--- src/rtl/game_pkg.sv ---
// Shared screen geometry, field widths and palette for the sprite datapaths.
// Latency: n/a (declarations only).
// Backpressure: n/a.
//
// Contents: screen size, coordinate/colour widths and types, named 3-bit colours.
package game_pkg;

  localparam int SCREEN_W = 160;
  localparam int SCREEN_H = 120;
  localparam int X_W      = 8;
  localparam int Y_W      = 7;
  localparam int C_W      = 3;

  typedef logic [X_W-1:0] x_t;
  typedef logic [Y_W-1:0] y_t;
  typedef logic [C_W-1:0] c_t;

  localparam c_t C_BLACK   = 3'b000;
  localparam c_t C_BLUE    = 3'b001;
  localparam c_t C_GREEN   = 3'b010;
  localparam c_t C_CYAN    = 3'b011;
  localparam c_t C_RED     = 3'b100;
  localparam c_t C_MAGENTA = 3'b101;
  localparam c_t C_YELLOW  = 3'b110;
  localparam c_t C_WHITE   = 3'b111;

endpackage

--- src/rtl/rect_sweeper.sv ---
// Walks a W x H rectangle one cell per enabled clk, column fastest then row.
// Latency: col/row valid the cycle after start; last is combinational on the final cell.
// Backpressure: holds position while en_i is low; start_i has priority over en_i.
//
// Ports:
//   clk, resetn  clock, asynchronous active-low reset
//   start_i      synchronous return to cell (0,0)
//   en_i         advance one cell; wraps to (0,0) after the last cell
//   col_o/row_o  current cell
//   last_o       current cell is (W-1, H-1)
module rect_sweeper #(
  parameter  int W  = 4,
  parameter  int H  = 4,
  localparam int CW = (W > 1) ? $clog2(W) : 1,
  localparam int RW = (H > 1) ? $clog2(H) : 1
) (
  input  logic          clk,
  input  logic          resetn,
  input  logic          start_i,
  input  logic          en_i,
  output logic [CW-1:0] col_o,
  output logic [RW-1:0] row_o,
  output logic          last_o
);

  logic [CW-1:0] col_q;
  logic [RW-1:0] row_q;
  logic          col_end;
  logic          row_end;

  assign col_end = (col_q == CW'(W - 1));
  assign row_end = (row_q == RW'(H - 1));

  always_ff @(posedge clk or negedge resetn) begin
    if (!resetn) begin
      col_q <= '0;
      row_q <= '0;
    end else if (start_i) begin
      col_q <= '0;
      row_q <= '0;
    end else if (en_i) begin
      if (col_end) begin
        col_q <= '0;
        row_q <= row_end ? '0 : row_q + 1'b1;
      end else begin
        col_q <= col_q + 1'b1;
      end
    end
  end

  assign col_o  = col_q;
  assign row_o  = row_q;
  assign last_o = col_end && row_end;

endmodule

--- src/rtl/sprite_draw_arbiter.sv ---
// Round-robin owner of the VGA adapter write port: per grant, erase old rect then draw new one.
// Latency: req to first plot 3 clk; busy 2+W*H clk (no erase) or 2+2*W*H clk (with erase).
// Backpressure: req is a level held until ack; other requesters wait while busy is high.
//
// Ports:
//   clk, resetn          clock, asynchronous active-low reset
//   req                  per-sprite level request
//   req_x/req_y/req_c    packed per-sprite new top-left and colour (requester i in slice i)
//   ack                  one-cycle pulse when requester's draw is complete
//   busy                 high from grant through the completion cycle
//   vga_x/vga_y/vga_c    registered pixel address and colour
//   plot                 registered write enable; low for off-screen pixels
module sprite_draw_arbiter
  import game_pkg::*;
#(
  parameter int       N_REQ     = 3,
  parameter int       SPRITE_W  = 4,
  parameter int       SPRITE_H  = 4,
  parameter logic [2:0] BG_COLOUR = 3'b000
) (
  input  logic                   clk,
  input  logic                   resetn,
  input  logic [N_REQ-1:0]       req,
  input  logic [X_W*N_REQ-1:0]   req_x,
  input  logic [Y_W*N_REQ-1:0]   req_y,
  input  logic [C_W*N_REQ-1:0]   req_c,
  output logic [N_REQ-1:0]       ack,
  output logic                   busy,
  output logic [X_W-1:0]         vga_x,
  output logic [Y_W-1:0]         vga_y,
  output logic [C_W-1:0]         vga_c,
  output logic                   plot
);

  localparam int IW = (N_REQ > 1) ? $clog2(N_REQ) : 1;
  localparam int CW = (SPRITE_W > 1) ? $clog2(SPRITE_W) : 1;
  localparam int RW = (SPRITE_H > 1) ? $clog2(SPRITE_H) : 1;

  localparam logic [2:0] S_IDLE  = 3'd0;
  localparam logic [2:0] S_LATCH = 3'd1;
  localparam logic [2:0] S_ERASE = 3'd2;
  localparam logic [2:0] S_DRAW  = 3'd3;
  localparam logic [2:0] S_DONE  = 3'd4;

  // First set bit of r at or above ptr, wrapping; ptr itself if r is empty.
  function automatic logic [IW-1:0] rr_pick(input logic [N_REQ-1:0] r,
                                             input logic [IW-1:0]    ptr);
    logic [IW-1:0] pick;
    logic          found;
    int            idx;
    pick  = ptr;
    found = 1'b0;
    for (int k = 0; k < N_REQ; k++) begin
      idx = int'(ptr) + k;
      if (idx >= N_REQ) idx = idx - N_REQ;
      if (!found && r[idx]) begin
        pick  = IW'(idx);
        found = 1'b1;
      end
    end
    return pick;
  endfunction

  // Unpack the flat request buses into per-requester arrays.
  x_t req_x_a [N_REQ];
  y_t req_y_a [N_REQ];
  c_t req_c_a [N_REQ];

  for (genvar i = 0; i < N_REQ; i++) begin : g_unpack
    assign req_x_a[i] = req_x[X_W*i +: X_W];
    assign req_y_a[i] = req_y[Y_W*i +: Y_W];
    assign req_c_a[i] = req_c[C_W*i +: C_W];
  end

  logic [2:0]      state_q, state_d;
  logic [IW-1:0]   gnt_q, gnt_d;
  logic [IW-1:0]   rr_q, rr_d;

  x_t              new_x_q;
  y_t              new_y_q;
  c_t              new_c_q;

  x_t              prev_x_q [N_REQ];
  y_t              prev_y_q [N_REQ];
  logic [N_REQ-1:0] prev_valid_q;

  logic [X_W-1:0]  vga_x_q;
  logic [Y_W-1:0]  vga_y_q;
  logic [C_W-1:0]  vga_c_q;
  logic            plot_q;

  logic [CW-1:0]   sweep_col;
  logic [RW-1:0]   sweep_row;
  logic            sweep_last;
  logic            sweep_start;
  logic            sweep_en;

  logic            need_erase;
  x_t              base_x;
  y_t              base_y;
  logic [X_W:0]    sum_x;
  logic [Y_W:0]    sum_y;
  logic            on_screen;

  assign sweep_start = (state_q == S_LATCH);
  assign sweep_en    = (state_q == S_ERASE) || (state_q == S_DRAW);

  rect_sweeper #(
    .W (SPRITE_W),
    .H (SPRITE_H)
  ) u_sweep (
    .clk     (clk),
    .resetn  (resetn),
    .start_i (sweep_start),
    .en_i    (sweep_en),
    .col_o   (sweep_col),
    .row_o   (sweep_row),
    .last_o  (sweep_last)
  );

  // Evaluated in LATCH: gnt_q is already settled, coordinates are read live
  // from the request bus in the same cycle they get captured.
  assign need_erase = prev_valid_q[gnt_q] &&
                      ((prev_x_q[gnt_q] != req_x_a[gnt_q]) ||
                       (prev_y_q[gnt_q] != req_y_a[gnt_q]));

  always_comb begin
    state_d = state_q;
    gnt_d   = gnt_q;
    rr_d    = rr_q;
    case (state_q)
      S_IDLE: begin
        if (|req) begin
          gnt_d   = rr_pick(req, rr_q);
          state_d = S_LATCH;
        end
      end
      S_LATCH: state_d = need_erase ? S_ERASE : S_DRAW;
      S_ERASE: if (sweep_last) state_d = S_DRAW;
      S_DRAW:  if (sweep_last) state_d = S_DONE;
      S_DONE: begin
        state_d = S_IDLE;
        rr_d    = (gnt_q == IW'(N_REQ - 1)) ? '0 : gnt_q + 1'b1;
      end
      default: state_d = S_IDLE;
    endcase
  end

  // Extra top bit on the sums so a rect hanging off the right/bottom edge
  // is clipped rather than wrapping back onto the left/top of the screen.
  always_comb begin
    base_x    = (state_q == S_ERASE) ? prev_x_q[gnt_q] : new_x_q;
    base_y    = (state_q == S_ERASE) ? prev_y_q[gnt_q] : new_y_q;
    sum_x     = {1'b0, base_x} + (X_W+1)'(sweep_col);
    sum_y     = {1'b0, base_y} + (Y_W+1)'(sweep_row);
    on_screen = (sum_x < (X_W+1)'(SCREEN_W)) && (sum_y < (Y_W+1)'(SCREEN_H));
  end

  always_ff @(posedge clk or negedge resetn) begin
    if (!resetn) begin
      state_q      <= S_IDLE;
      gnt_q        <= '0;
      rr_q         <= '0;
      new_x_q      <= '0;
      new_y_q      <= '0;
      new_c_q      <= '0;
      prev_valid_q <= '0;
      for (int i = 0; i < N_REQ; i++) begin
        prev_x_q[i] <= '0;
        prev_y_q[i] <= '0;
      end
      vga_x_q      <= '0;
      vga_y_q      <= '0;
      vga_c_q      <= '0;
      plot_q       <= 1'b0;
    end else begin
      state_q <= state_d;
      gnt_q   <= gnt_d;
      rr_q    <= rr_d;

      if (state_q == S_LATCH) begin
        new_x_q <= req_x_a[gnt_q];
        new_y_q <= req_y_a[gnt_q];
        new_c_q <= req_c_a[gnt_q];
      end

      // Clipped pixels still take their cycle; only the write enable drops.
      plot_q <= sweep_en && on_screen;
      if (sweep_en) begin
        vga_x_q <= sum_x[X_W-1:0];
        vga_y_q <= sum_y[Y_W-1:0];
        vga_c_q <= (state_q == S_ERASE) ? BG_COLOUR : new_c_q;
      end

      if (state_q == S_DONE) begin
        prev_x_q[gnt_q]     <= new_x_q;
        prev_y_q[gnt_q]     <= new_y_q;
        prev_valid_q[gnt_q] <= 1'b1;
      end
    end
  end

  always_comb begin
    ack = '0;
    if (state_q == S_DONE) ack[gnt_q] = 1'b1;
  end

  assign busy  = (state_q != S_IDLE);
  assign vga_x = vga_x_q;
  assign vga_y = vga_y_q;
  assign vga_c = vga_c_q;
  assign plot  = plot_q;

endmodule

--- config.mk ---
export PLATFORM = asap7
export DESIGN_NAME = sprite_draw_arbiter
export DESIGN_NICKNAME = d
export VERILOG_FILES = /design/src/rtl/game_pkg.sv /design/src/rtl/rect_sweeper.sv /design/src/rtl/sprite_draw_arbiter.sv
export SDC_FILE = /design/constraint.sdc
export NUM_CORES = 1
export LEC_CHECK = 0
export ABC_CLOCK_PERIOD_IN_PS = 375
export BUFFER_PORTS_ARGS = -buffer_cell BUFx3_ASAP7_75t_R
export CAP_MARGIN = 15
export CORE_MARGIN = 1
export CORE_UTILIZATION = 57
export CORNER = BC
export CTS_CLUSTER_DIAMETER = 10
export DETAILED_ROUTE_END_ITERATION = 16
export PLACE_DENSITY_LB_ADDON = 0.12
export SKIP_CTS_REPAIR_TIMING = 1
export SKIP_LAST_GASP = 1
export SYNTH_ARGS = -nofsm -noshare
export SYNTH_HDL_FRONTEND = slang
export SYNTH_SLANG_ARGS = --single-unit
--- constraint.sdc ---
# times in ps, capacitances in fF
create_clock -name clk -period 375 [get_ports clk]
set_input_delay 18.75 -clock clk [delete_from_list [all_inputs] [get_ports clk]]
set_output_delay 18.75 -clock clk [all_outputs]
set_load 0.5 [all_outputs]
==> reports/qor.yml, run 1 <==
max_freq_mhz: 3021
post-route-drc-count: 0
m2_length_um: 613
status: "complete, but fails checks"
grt_pass1_wl_um: 2794
skew_ps: 3.516
violations: "negative hold slack"
hold_path_class: "in -> async"
fin_crit_sh_pct: 88.26
irDropWorstVdd_mv: 6.623
end_kind: "primary output"
synth_cell_types: 37
die-area_um2: 199.9
num-fill-cells: 769
crit_fanout: 25
clockBufferDepth: 2
pin_count: 82
core.rowCount: 44
overflow: 0
cp_data_arrival_time_ps: 312
grt_max_degree: 58
synthCells: 596
crit_type: "reg -> out"
clkPwrFrac_pct: 8.9
grt_usage_pct: 11.11
syn_area_um2: 83.97
power_density_mw_per_mm2: 22960
drive_gt1_share_pct: 34.78
synth.avg_cell_area_um2: 0.1409
finalSetupTns_ps: 0
wl_m4_um: 184
clk_pin_slew_ps: 19
first_pass_iters: 3
die_h_um: 14.14
ys_ff_latch: 96
ys_seq_area_share_pct: 43.34
layout_common_cells: "DFFASRHQNx1, TIEHIx1, BUFx3"
numPortBuffers: 81
cts_max_level: 3
p_sw_share_pct: 40.64
yosysWarnings: 1
slew_headroom_pct: 56.47
dpl_cell_area_um2: 94.74
clock_sinks: 96
wirelength_um: 1775
drt_iter0_markers: 154
start_util_pct: 58.43
startpoint_type: "flip-flop"
comb_power_share_pct: 62.5
rsz0062_at_grt: "no"
setup_viol: 0
numCtsBuffers: 9
globalplace.congestion: 0.5547
intPower_mw: 1.325
final_max_slew_viol_count: 0
required_ps: 356
drv_cap: 0
finalNetCount: 821
sequentialPowerShare_pct: 28.6
finalHoldViolCount: 2
p_leak_nw: 50.72
wl_per_cell_um: 2.088
stdcell_count: 850
tritoncts: "built"
worst_pin_slew_ps: 139.3
clockRootBuffer: "BUFx4"
final_cell_area_um2: 97.22
m3WireLength_um: 924
final_util_pct: 67.65
post-dp-hpwl_um: 1278
clkLatencyLatePin_ps: 49
die_w_um: 14.14
vias: 6092
grt_pass1_vias: 5541
switchingPower_uw: 907.3
diodes: 0
dp.cells: 821
post-route-min-period_ps: 331.0
hold_ws_ps: -2.392
antenna_left: 0
via_per_inst: 7.167
syn_to_final_growth_pct: 15.78
core_region_area_um2: 143.7
-- power groups by stage --
stage	Combinational, mW	Clock (mW)	Sequential [mW]
2_1_floorplan	1.32	0	0.566
3_3_place_gp	1.37	0	0.645
3_5_place_dp	1.39	0	0.648
4_1_cts	1.39	0.199	0.637
5_1_grt	1.45	0.209	0.646
6_report	1.40	0.198	0.638
-- Yosys cell counts --
cell type	count	share of area, %
DFFASRHQNx1	96	43
NAND2x1	82	8.5
OA21x2	57	6.9
INVx1	55	2.9
AND2x2	53	5.5
AO21x1	42	4.4
BUFx2	36	3.1
AOI21x1	35	4.9
AO22x1	15	2.3
AO32x1	15	2.1
AND3x1	14	1.5
XNOR2x2	14	2.7
OR3x1	12	1.3
OAI21x1	9	1.3
BUFx3	8	0.83
AND4x1	6	0.73
XOR2x2	6	1.1
BUFx6f	5	0.87
NOR2x1	4	0.42
OA211x2	4	0.56
AO221x1	3	0.52
AOI211x1	3	0.63
OR4x1	3	0.36
XNOR2x1	3	0.63
AND2x4	2	0.35
FAx1	2	0.49
OR2x2	2	0.21
AND3x4	1	0.24
AND5x1	1	0.14
AO31x2	1	0.28
BUFx12f	1	0.31
BUFx4f	1	0.14
INVx2	1	0.069
INVx3	1	0.087
INVx5	1	0.12
TIEHIx1	1	0.052
XOR2x1	1	0.21
-- routing by layer --
| metal | track usage, % | part of all wire (%) | vias up |
|---|---|---|---|
| M3 | 23.38 | 52 | 436 |
| M1 | - | - | 2192 |
| M6 | 0 | 0 | 0 |
| M7 | 0 | 0 | - |
| M4 | 2.679 | 10 | 55 |
| M5 | 3.258 | 3.0 | 0 |
| M2 | 24.91 | 35 | 3409 |
-- path summary, 6_finish.rpt --
| path | startpoint | to | cells past startpoint | slack (ps) |
|---|---|---|---|---|
| max | gnt_q[0] | ack[0] | 5 | 44 |
| min | resetn | prev_y_q[3] | 2 | -2 |
| max reg2reg | gnt_q[0] | vga_y[6] | 12 | 50 |
| min reg2reg | prev_valid_q[0] | prev_valid_q[0] | 1 | 37 |
| max in group asynchronous | resetn | vga_c[2] | 3 | 298 |
| min in group clk | req_x[21] | new_x_q[5] | 3 | 2 |
-- per-stage QoR --
step                hold slack, ps  setup slack (ps)  power (mW)
detailed placement           36.68             55.44       2.033
global placement             37.19             60.23       2.011
floorplan                    1.847             60.18       1.882
CTS                         -10.04             44.95       2.225
global route                0.4268             33.28       2.304
finish                      -2.392             44.03       2.232
-- flip-flops by register name, indices dropped and copies added (netlist names) --
| register | cells |
|---|---|
| u_sweep.col_o | 2 |
| gnt_q | 2 |
| prev_y_q | 21 |
| state_q | 3 |
| u_sweep.row_o | 2 |
| prev_x_q | 24 |
| vga_x | 8 |
| prev_valid_q | 3 |
| vga_c | 3 |
| vga_y | 7 |
| new_y_q | 7 |
| new_x_q | 8 |
| plot | 1 |
| rr_q | 2 |
| new_c_q | 3 |
-- final cells by class --
| type | instances | area, um2 | area share [%] |
|---|---|---|---|
| Clock buffer | 12 | 1.239 | 1.275 |
| Clock inverter | 1 | 0.07290 | 0.07499 |
| Inverter | 58 | 2.639 | 2.714 |
| Multi-Input combinational cell | 390 | 40.46 | 41.62 |
| Sequential cell | 96 | 36.39 | 37.43 |
| Tap cell | 88 | 2.566 | 2.639 |
| Tie cell | 96 | 4.199 | 4.319 |
| Timing Repair Buffer | 109 | 9.652 | 9.928 |
-- cell families (layout without fill, tap and decap cells) --
| kind of cell | count (synthesis) | count (layout) | share of synthesized area, % |
|---|---|---|---|
| AOI/OAI and AO/OA | 184 | 184 | 23.82 |
| xor gates and xnor gates | 24 | 24 | 4.654 |
| adders and majority gates | 2 | 2 | 0.4862 |
| buffers and inverters | 109 | 180 | 8.422 |
| DFF | 96 | 96 | 43.34 |
| other | 1 | 96 | 0.05209 |
| and+or+nand+nor | 180 | 180 | 19.22 |
-- critical path, cell delays in order (launching register included) --
cell         delay (ps)
DFFASRHQNx1          68
INVx3                29
BUFx3                39
OR4x1                35
INVx1                56
BUFx3                26
Note: power is estimated with default switching activity, not from simulation.
==> inputs of run 2 (changes only) <==
CORE_ASPECT_RATIO = 1.4   (was unset)
==> run 2 against run 1 <==
  * The flow still finishes with violations (negative hold slack)
  * Clock-buffer cell count shrank 1
  * Power grew 1.4%
  * Global-route usage shrank 0.27 points
  * Sequential share of layout area shrank 0.61 points
  * Cell count grew 3.1%
  * Non-clock buffer count grew 7
  * Setup slack gained 16 ps
  * First-iteration DRC count shrank 7.1%
  * Die area grew 0.34%
  * Sequential power shrank 0.8%
  * Wire length shrank 1.4%
  * Via count shrank 2.1%
==> reports/qor.yml, run 2 (synthesis gave the netlist of run 1 again) <==
status: "complete, but fails checks"
violations: "negative hold slack"
p_leak_nw: 51.54  # +1.6%
required_ps: 411  # +55 ps
postLayoutSetupSlackWorst_ps: 60.34  # +16.32 ps
finalNetCount: 828  # +0.85%
crit_fanout: 11  # -56%
numPortBuffers: 81  # unchanged
final_common_cell: "BUFx3"
critPathLaunch: "state_q[1]"
hold_ws_ps: -2.654  # -0.2629 ps
pin_count: 82  # unchanged
clockBufferDepth: 2  # unchanged
drive_gt1_share_pct: 35.62  # +0.84 points
vias: 5962  # -2.1%
finalHoldViolCount: 2  # unchanged
reg2reg_depth: 9  # -3
skew_ps: 4.386  # +0.8703 ps
top_register: "prev_x_q"
post-dp-hpwl_um: 1276  # -0.16%
final_max_slew_viol_count: 0  # unchanged
start_util_pct: 58.60  # +0.17 points
antenna_left: 0  # unchanged
grt_usage_pct: 10.84  # -0.27 points
irDropWorstVdd_mv: 9.166  # +38%
die_w_um: 12.26  # -13%
wirelength_um: 1751  # -1.4%
reg_top3: "prev_x_q x24, prev_y_q x21"
numCtsBuffers: 9  # unchanged
clock_sinks: 96  # unchanged
overflow: 0  # unchanged
startpoint_type: "flip-flop"
tritoncts: "built"
cpMaxStageDelayCell: "DFFASRHQNx1"
diodes: 0  # unchanged
fin_crit_sh_pct: 83.91  # -4.4 points
reg2reg_to: "vga_x[7]"
cts_max_level: 3  # unchanged
via_per_inst: 6.806  # -5.0%
core.rowCount: 52  # +18%
reg2reg_slack_ps: 60  # +10 ps
path_cells: "OR3x1 > BUFx3 > NOR2x1 > AO21x1 > FAx1 > AND3x4 > AND3x1 > XOR2x2 > OA21x2"
cp-endpoint: "vga_x[7]"
clockRootBuffer: "BUFx4"
slew_headroom_pct: 59.14  # +2.7 points
layout_common_cells: "BUFx3, DFFASRHQNx1, TIEHIx1"
syn_to_final_growth_pct: 17.69
final_cell_area_um2: 98.82  # +1.6%
drv_cap: 0  # unchanged
m2_length_um: 573  # -6.5%
crit_path_max_incr_delay_ps: 59  # -9 ps
wl_per_cell_um: 1.999  # -4.3%
end_kind: "flip-flop"
drt_iter0_markers: 143  # -7.1%
clkLatencyLatePin_ps: 50  # about the same
max_freq_mhz: 3178  # +5.2%
finalSetupTns_ps: 0  # unchanged
preCtsSetupSlack_ps: 67.07  # +11.63 ps
m3WireLength_um: 947  # +2.5%
globalplace.congestion: 0.5664  # +2.1%
worst_pin_slew_ps: 130.8  # -8.555 ps
timing.rr.start: "state_q[1]"
dpl_cell_area_um2: 95.53  # +0.83%
critical_path_buf_inv_count: 1  # -3
first_pass_iters: 4  # +1
crit_type: "reg -> reg"
power_density_mw_per_mm2: 22900  # -0.28%
grt_max_degree: 62  # +6.9%
grt_pass1_vias: 5650  # +2.0%
die_h_um: 16.36  # +16%
hold_path_class: "in -> async"
wl_m4_um: 168  # -8.7%
cp_data_arrival_time_ps: 351  # +39 ps
largest_reg_flops: 24  # unchanged
final_util_pct: 68.97  # +1.3 points
die-area_um2: 200.5  # +0.34%
grt_pass1_wl_um: 2791  # -0.11%
core_region_area_um2: 143.3  # -0.28%
setup_viol: 0  # unchanged
clk_pin_slew_ps: 23  # +3 ps
cp_num_cells: 9  # +4
crit_family: "simple AND/OR/NAND/NOR gates"
post-route-drc-count: 0  # unchanged
post-route-min-period_ps: 314.7  # -16.32 ps
rsz0062_at_grt: "no"
## run 2: stage by stage
stage / hold WS (ps) / std cells / total power, mW
floorplan: 1.847 / 691 / 1.882
global placement: 36.87 / 841 / 2.009
detailed placement: 30.46 / 842 / 2.029
CTS: -24.48 / 858 / 2.258
global route: 0.1117 / 876 / 2.340
finish: -2.654 / 876 / 2.263
## run 2: worst min path at each step
stage / slack, ps / to
floorplan: 2 / gnt_q[0]
global placement: 37 / prev_valid_q[0]
detailed placement: 30 / vga_y[3]
CTS: -24 / vga_y[0]
global route: 0.1 / new_y_q[0]
finish: -3 / vga_y[4]
## run 2: layout make-up
cell class | instances | area [um2]
tie cells | 96 | 4.199
multi-input cells | 390 | 40.46
clock inverters | 5 | 0.6561
clock buffers | 11 | 1.327
well taps | 104 | 3.033
flip-flops and latches | 96 | 36.39
inverters | 58 | 2.639
fillers | 782 | 44.47
repair buffers | 116 | 10.12
## run 2: tightest hold or removal path: stages
cell,delay [ps]
BUFx2,10
BUFx2,12
BUFx3,13
BUFx16f,18
## run 2: report_power, final
group / internal [mW] / total [mW] / switching [mW] / leakage [nW]
sequential: 0.496 / 0.633 / 0.137 / 10.4
clock: 0.0966 / 0.235 / 0.139 / 1.40
combinational: 0.754 / 1.39 / 0.641 / 39.7
## run 2: layer usage
layer | global-route usage, % | vias to the layer above | share of wire [%]
M1 | - | 2209 | -
M2 | 23.18 | 3303 | 33
M3 | 23.90 | 395 | 54
M4 | 2.471 | 55 | 9.6
M5 | 3.139 | 0 | 3.5
M6 | 0 | 0 | 0
M7 | 0 | - | 0
==> inputs of run 3 (changes only) <==
ABC_CLOCK_PERIOD_IN_PS = 305   (was 375)
clock period = 305 ps   (was 375 ps; I/O delays follow)
==> run 3 against run 2 <==
  * The run still ends with negative hold slack unresolved
  * Largest cell class unchanged
  * Design area grew 0.38%
  * Clock-buffer cell count up 2
  * Clock power increased by 22%
  * Critical path type unchanged
  * Via count decreased by 0.10%
  * First-iteration DRC count up 9.8%
  * Die area unchanged
  * Cell count increased by 0.57%
  * Sequential cell count is the same
  * Combinational power grew 26%
==> reports/qor.yml, run 3 (synthesis gave the netlist of run 1 again) <==
die_h_um: 16.36  # unchanged
reg2reg_slack_ps: 11  # -49 ps
crit_path_max_incr_delay_ps: 48  # -11 ps
antenna_left: 0  # unchanged
finalNetCount: 834  # +0.72%
post-route-min-period_ps: 293.9  # -20.80 ps
num-fill-cells: 805  # +2.9%
crit_type: "reg -> reg"
wirelength_um: 1731  # -1.1%
preCtsSetupSlack_ps: 7.769  # -59.30 ps
regArea_um2: 36.39  # unchanged
top_register: "prev_x_q"
drt_iter0_markers: 157  # +9.8%
cp-endpoint: "vga_x[7]"
clockBufferDepth: 2  # unchanged
post-route-drc-count: 0  # unchanged
end_kind: "flip-flop"
timing.rr.start: "state_q[0]"
hold_path_class: "in -> async"
diodes: 0  # unchanged
overflow: 0  # unchanged
globalplace.congestion: 0.5842  # +3.1%
layout_common_cells: "DFFASRHQNx1, TIEHIx1, BUFx3"
skew_ps: 3.260  # -1.126 ps
fin_crit_sh_pct: 96.35  # +12 points
dpl_cell_area_um2: 95.79  # +0.27%
grt_max_degree: 66  # +6.5%
finalHoldViolCount: 3  # +1
drive_gt1_share_pct: 36.42  # +0.80 points
core.rowCount: 52  # unchanged
p_leak_nw: 52.28  # +1.4%
power_density_mw_per_mm2: 28300  # +24%
wl_m4_um: 187  # +11%
grt_pass1_vias: 5513  # -2.4%
cts_max_level: 3  # unchanged
via_per_inst: 6.760  # -0.67%
grt_pass1_wl_um: 2753  # -1.4%
violations: "negative hold slack"
largest_reg_flops: 24  # unchanged
start_util_pct: 58.60  # unchanged
post-dp-hpwl_um: 1263  # -1.0%
reg2reg_to: "vga_x[7]"
tritoncts: "built"
pin_count: 82  # unchanged
cp_data_arrival_time_ps: 332  # -19 ps
worst_pin_slew_ps: 172.7  # +41.93 ps
die_w_um: 12.26  # unchanged
status: "complete, but fails checks"
numCtsBuffers: 9  # unchanged
irDropWorstVdd_mv: 11.52  # +26%
reg2reg_depth: 11  # +2
clock_sinks: 96  # unchanged
multiInputGateArea_um2: 40.46  # unchanged
path_cells: "INVx2 > OR3x1 > BUFx3 > OA21x2 > AND2x2 > INVx2 > FAx1 > AND3x4 > AND3x1 > XOR2x2 > OA21x2"
first_pass_iters: 3  # -1
cpMaxStageDelayCell: "DFFASRHQNx1"
die-area_um2: 200.5  # unchanged
syn_to_final_growth_pct: 18.15
core_region_area_um2: 143.3  # unchanged
slew_headroom_pct: 46.04  # -13 points
numPortBuffers: 81  # unchanged
startpoint_type: "flip-flop"
postLayoutSetupSlackWorst_ps: 11.14  # -49.20 ps
critPathLaunch: "state_q[0]"
final_cell_area_um2: 99.20  # +0.38%
reg_top3: "prev_x_q x24, prev_y_q x21"
clockRootBuffer: "BUFx4"
required_ps: 343  # -68 ps
m3WireLength_um: 935  # -1.3%
rsz0062_at_grt: "no"
m2_length_um: 552  # -3.7%
stdcell_count: 881  # +0.57%
setup_viol: 0  # unchanged
hold_ws_ps: -2.174  # +0.4804 ps
clkLatencyLatePin_ps: 49  # about the same
vias: 5956  # -0.10%
grt_usage_pct: 10.68  # -0.16 points
wl_per_cell_um: 1.965  # -1.7%
finalSetupTns_ps: 0  # unchanged
clk_pin_slew_ps: 22  # about the same
drv_cap: 0  # unchanged
max_freq_mhz: 3403  # +7.1%
dp.cells: 844  # +0.24%
final_max_slew_viol_count: 0  # unchanged
crit_fanout: 18  # +7
-- run 3: cell types whose count changed in the layout (fill, tap and decap cells not counted), sizes merged --
| cell | delta |
|---|---|
| INV | -2 |
| CKINVDC | -1 |
| BUF | +8 |
-- run 3: critical path, delay by kind of cell, from the launching register on --
kind / cells / cell delay [ps]
AND/OR/NAND/NOR: 4 / 93
XOR/XNOR: 1 / 25
flip-flops: 1 / 48
adder cells (fa/ha/maj): 1 / 22
buffers and inverters: 3 / 52
AO/OA/AOI/OAI: 2 / 39
-- run 3: power breakdown --
| group | switching [mW] | internal (mW) | total, mW |
|---|---|---|---|
| Clock | 0.156 | 0.130 | 0.286 |
| Sequential | 0.163 | 0.610 | 0.773 |
| Combinational | 0.797 | 0.951 | 1.75 |
| Total | 1.12 | 1.69 | 2.81 |
-- run 3: routing by layer --
| layer | track usage [%] | part of all wire [%] |
|---|---|---|
| M6 | 0 | 0 |
| M3 | 23.21 | 54 |
| M2 | 23.15 | 32 |
| M4 | 2.371 | 11 |
| M7 | 0 | 0 |
| M5 | 3.262 | 3.2 |
-- run 3: final cells by class --
type	count	share of cell area [%]
multi-input cells	390	40.78
flip-flops and latches	96	36.68
repair buffers	122	10.80
tie cells	96	4.233
well taps	104	3.057
inverters	58	2.704
clock buffers	13	1.587
clock inverters	2	0.1470
-- run 3: worst min-delay path by stage --
stage          slack [ps]       startpoint  cells after the start              end
4_1_cts               -13           resetn                      1         vga_y[3]
3_5_place_dp           37  prev_valid_q[2]                      1  prev_valid_q[2]
2_1_floorplan          -2           resetn                      0         gnt_q[0]
6_report               -2           resetn                      2         vga_y[2]
3_3_place_gp           37  prev_valid_q[0]                      1  prev_valid_q[0]
5_1_grt               0.4         req_c[4]                      5       new_c_q[1]
-- run 3: per-stage QoR --
stage	utilization (%)	power [mW]
floorplan	-	2.337
global placement	66.85	2.498
detailed placement	66.85	2.518
CTS	68.05	2.797
global route	69.23	2.907
finish	69.23	2.807
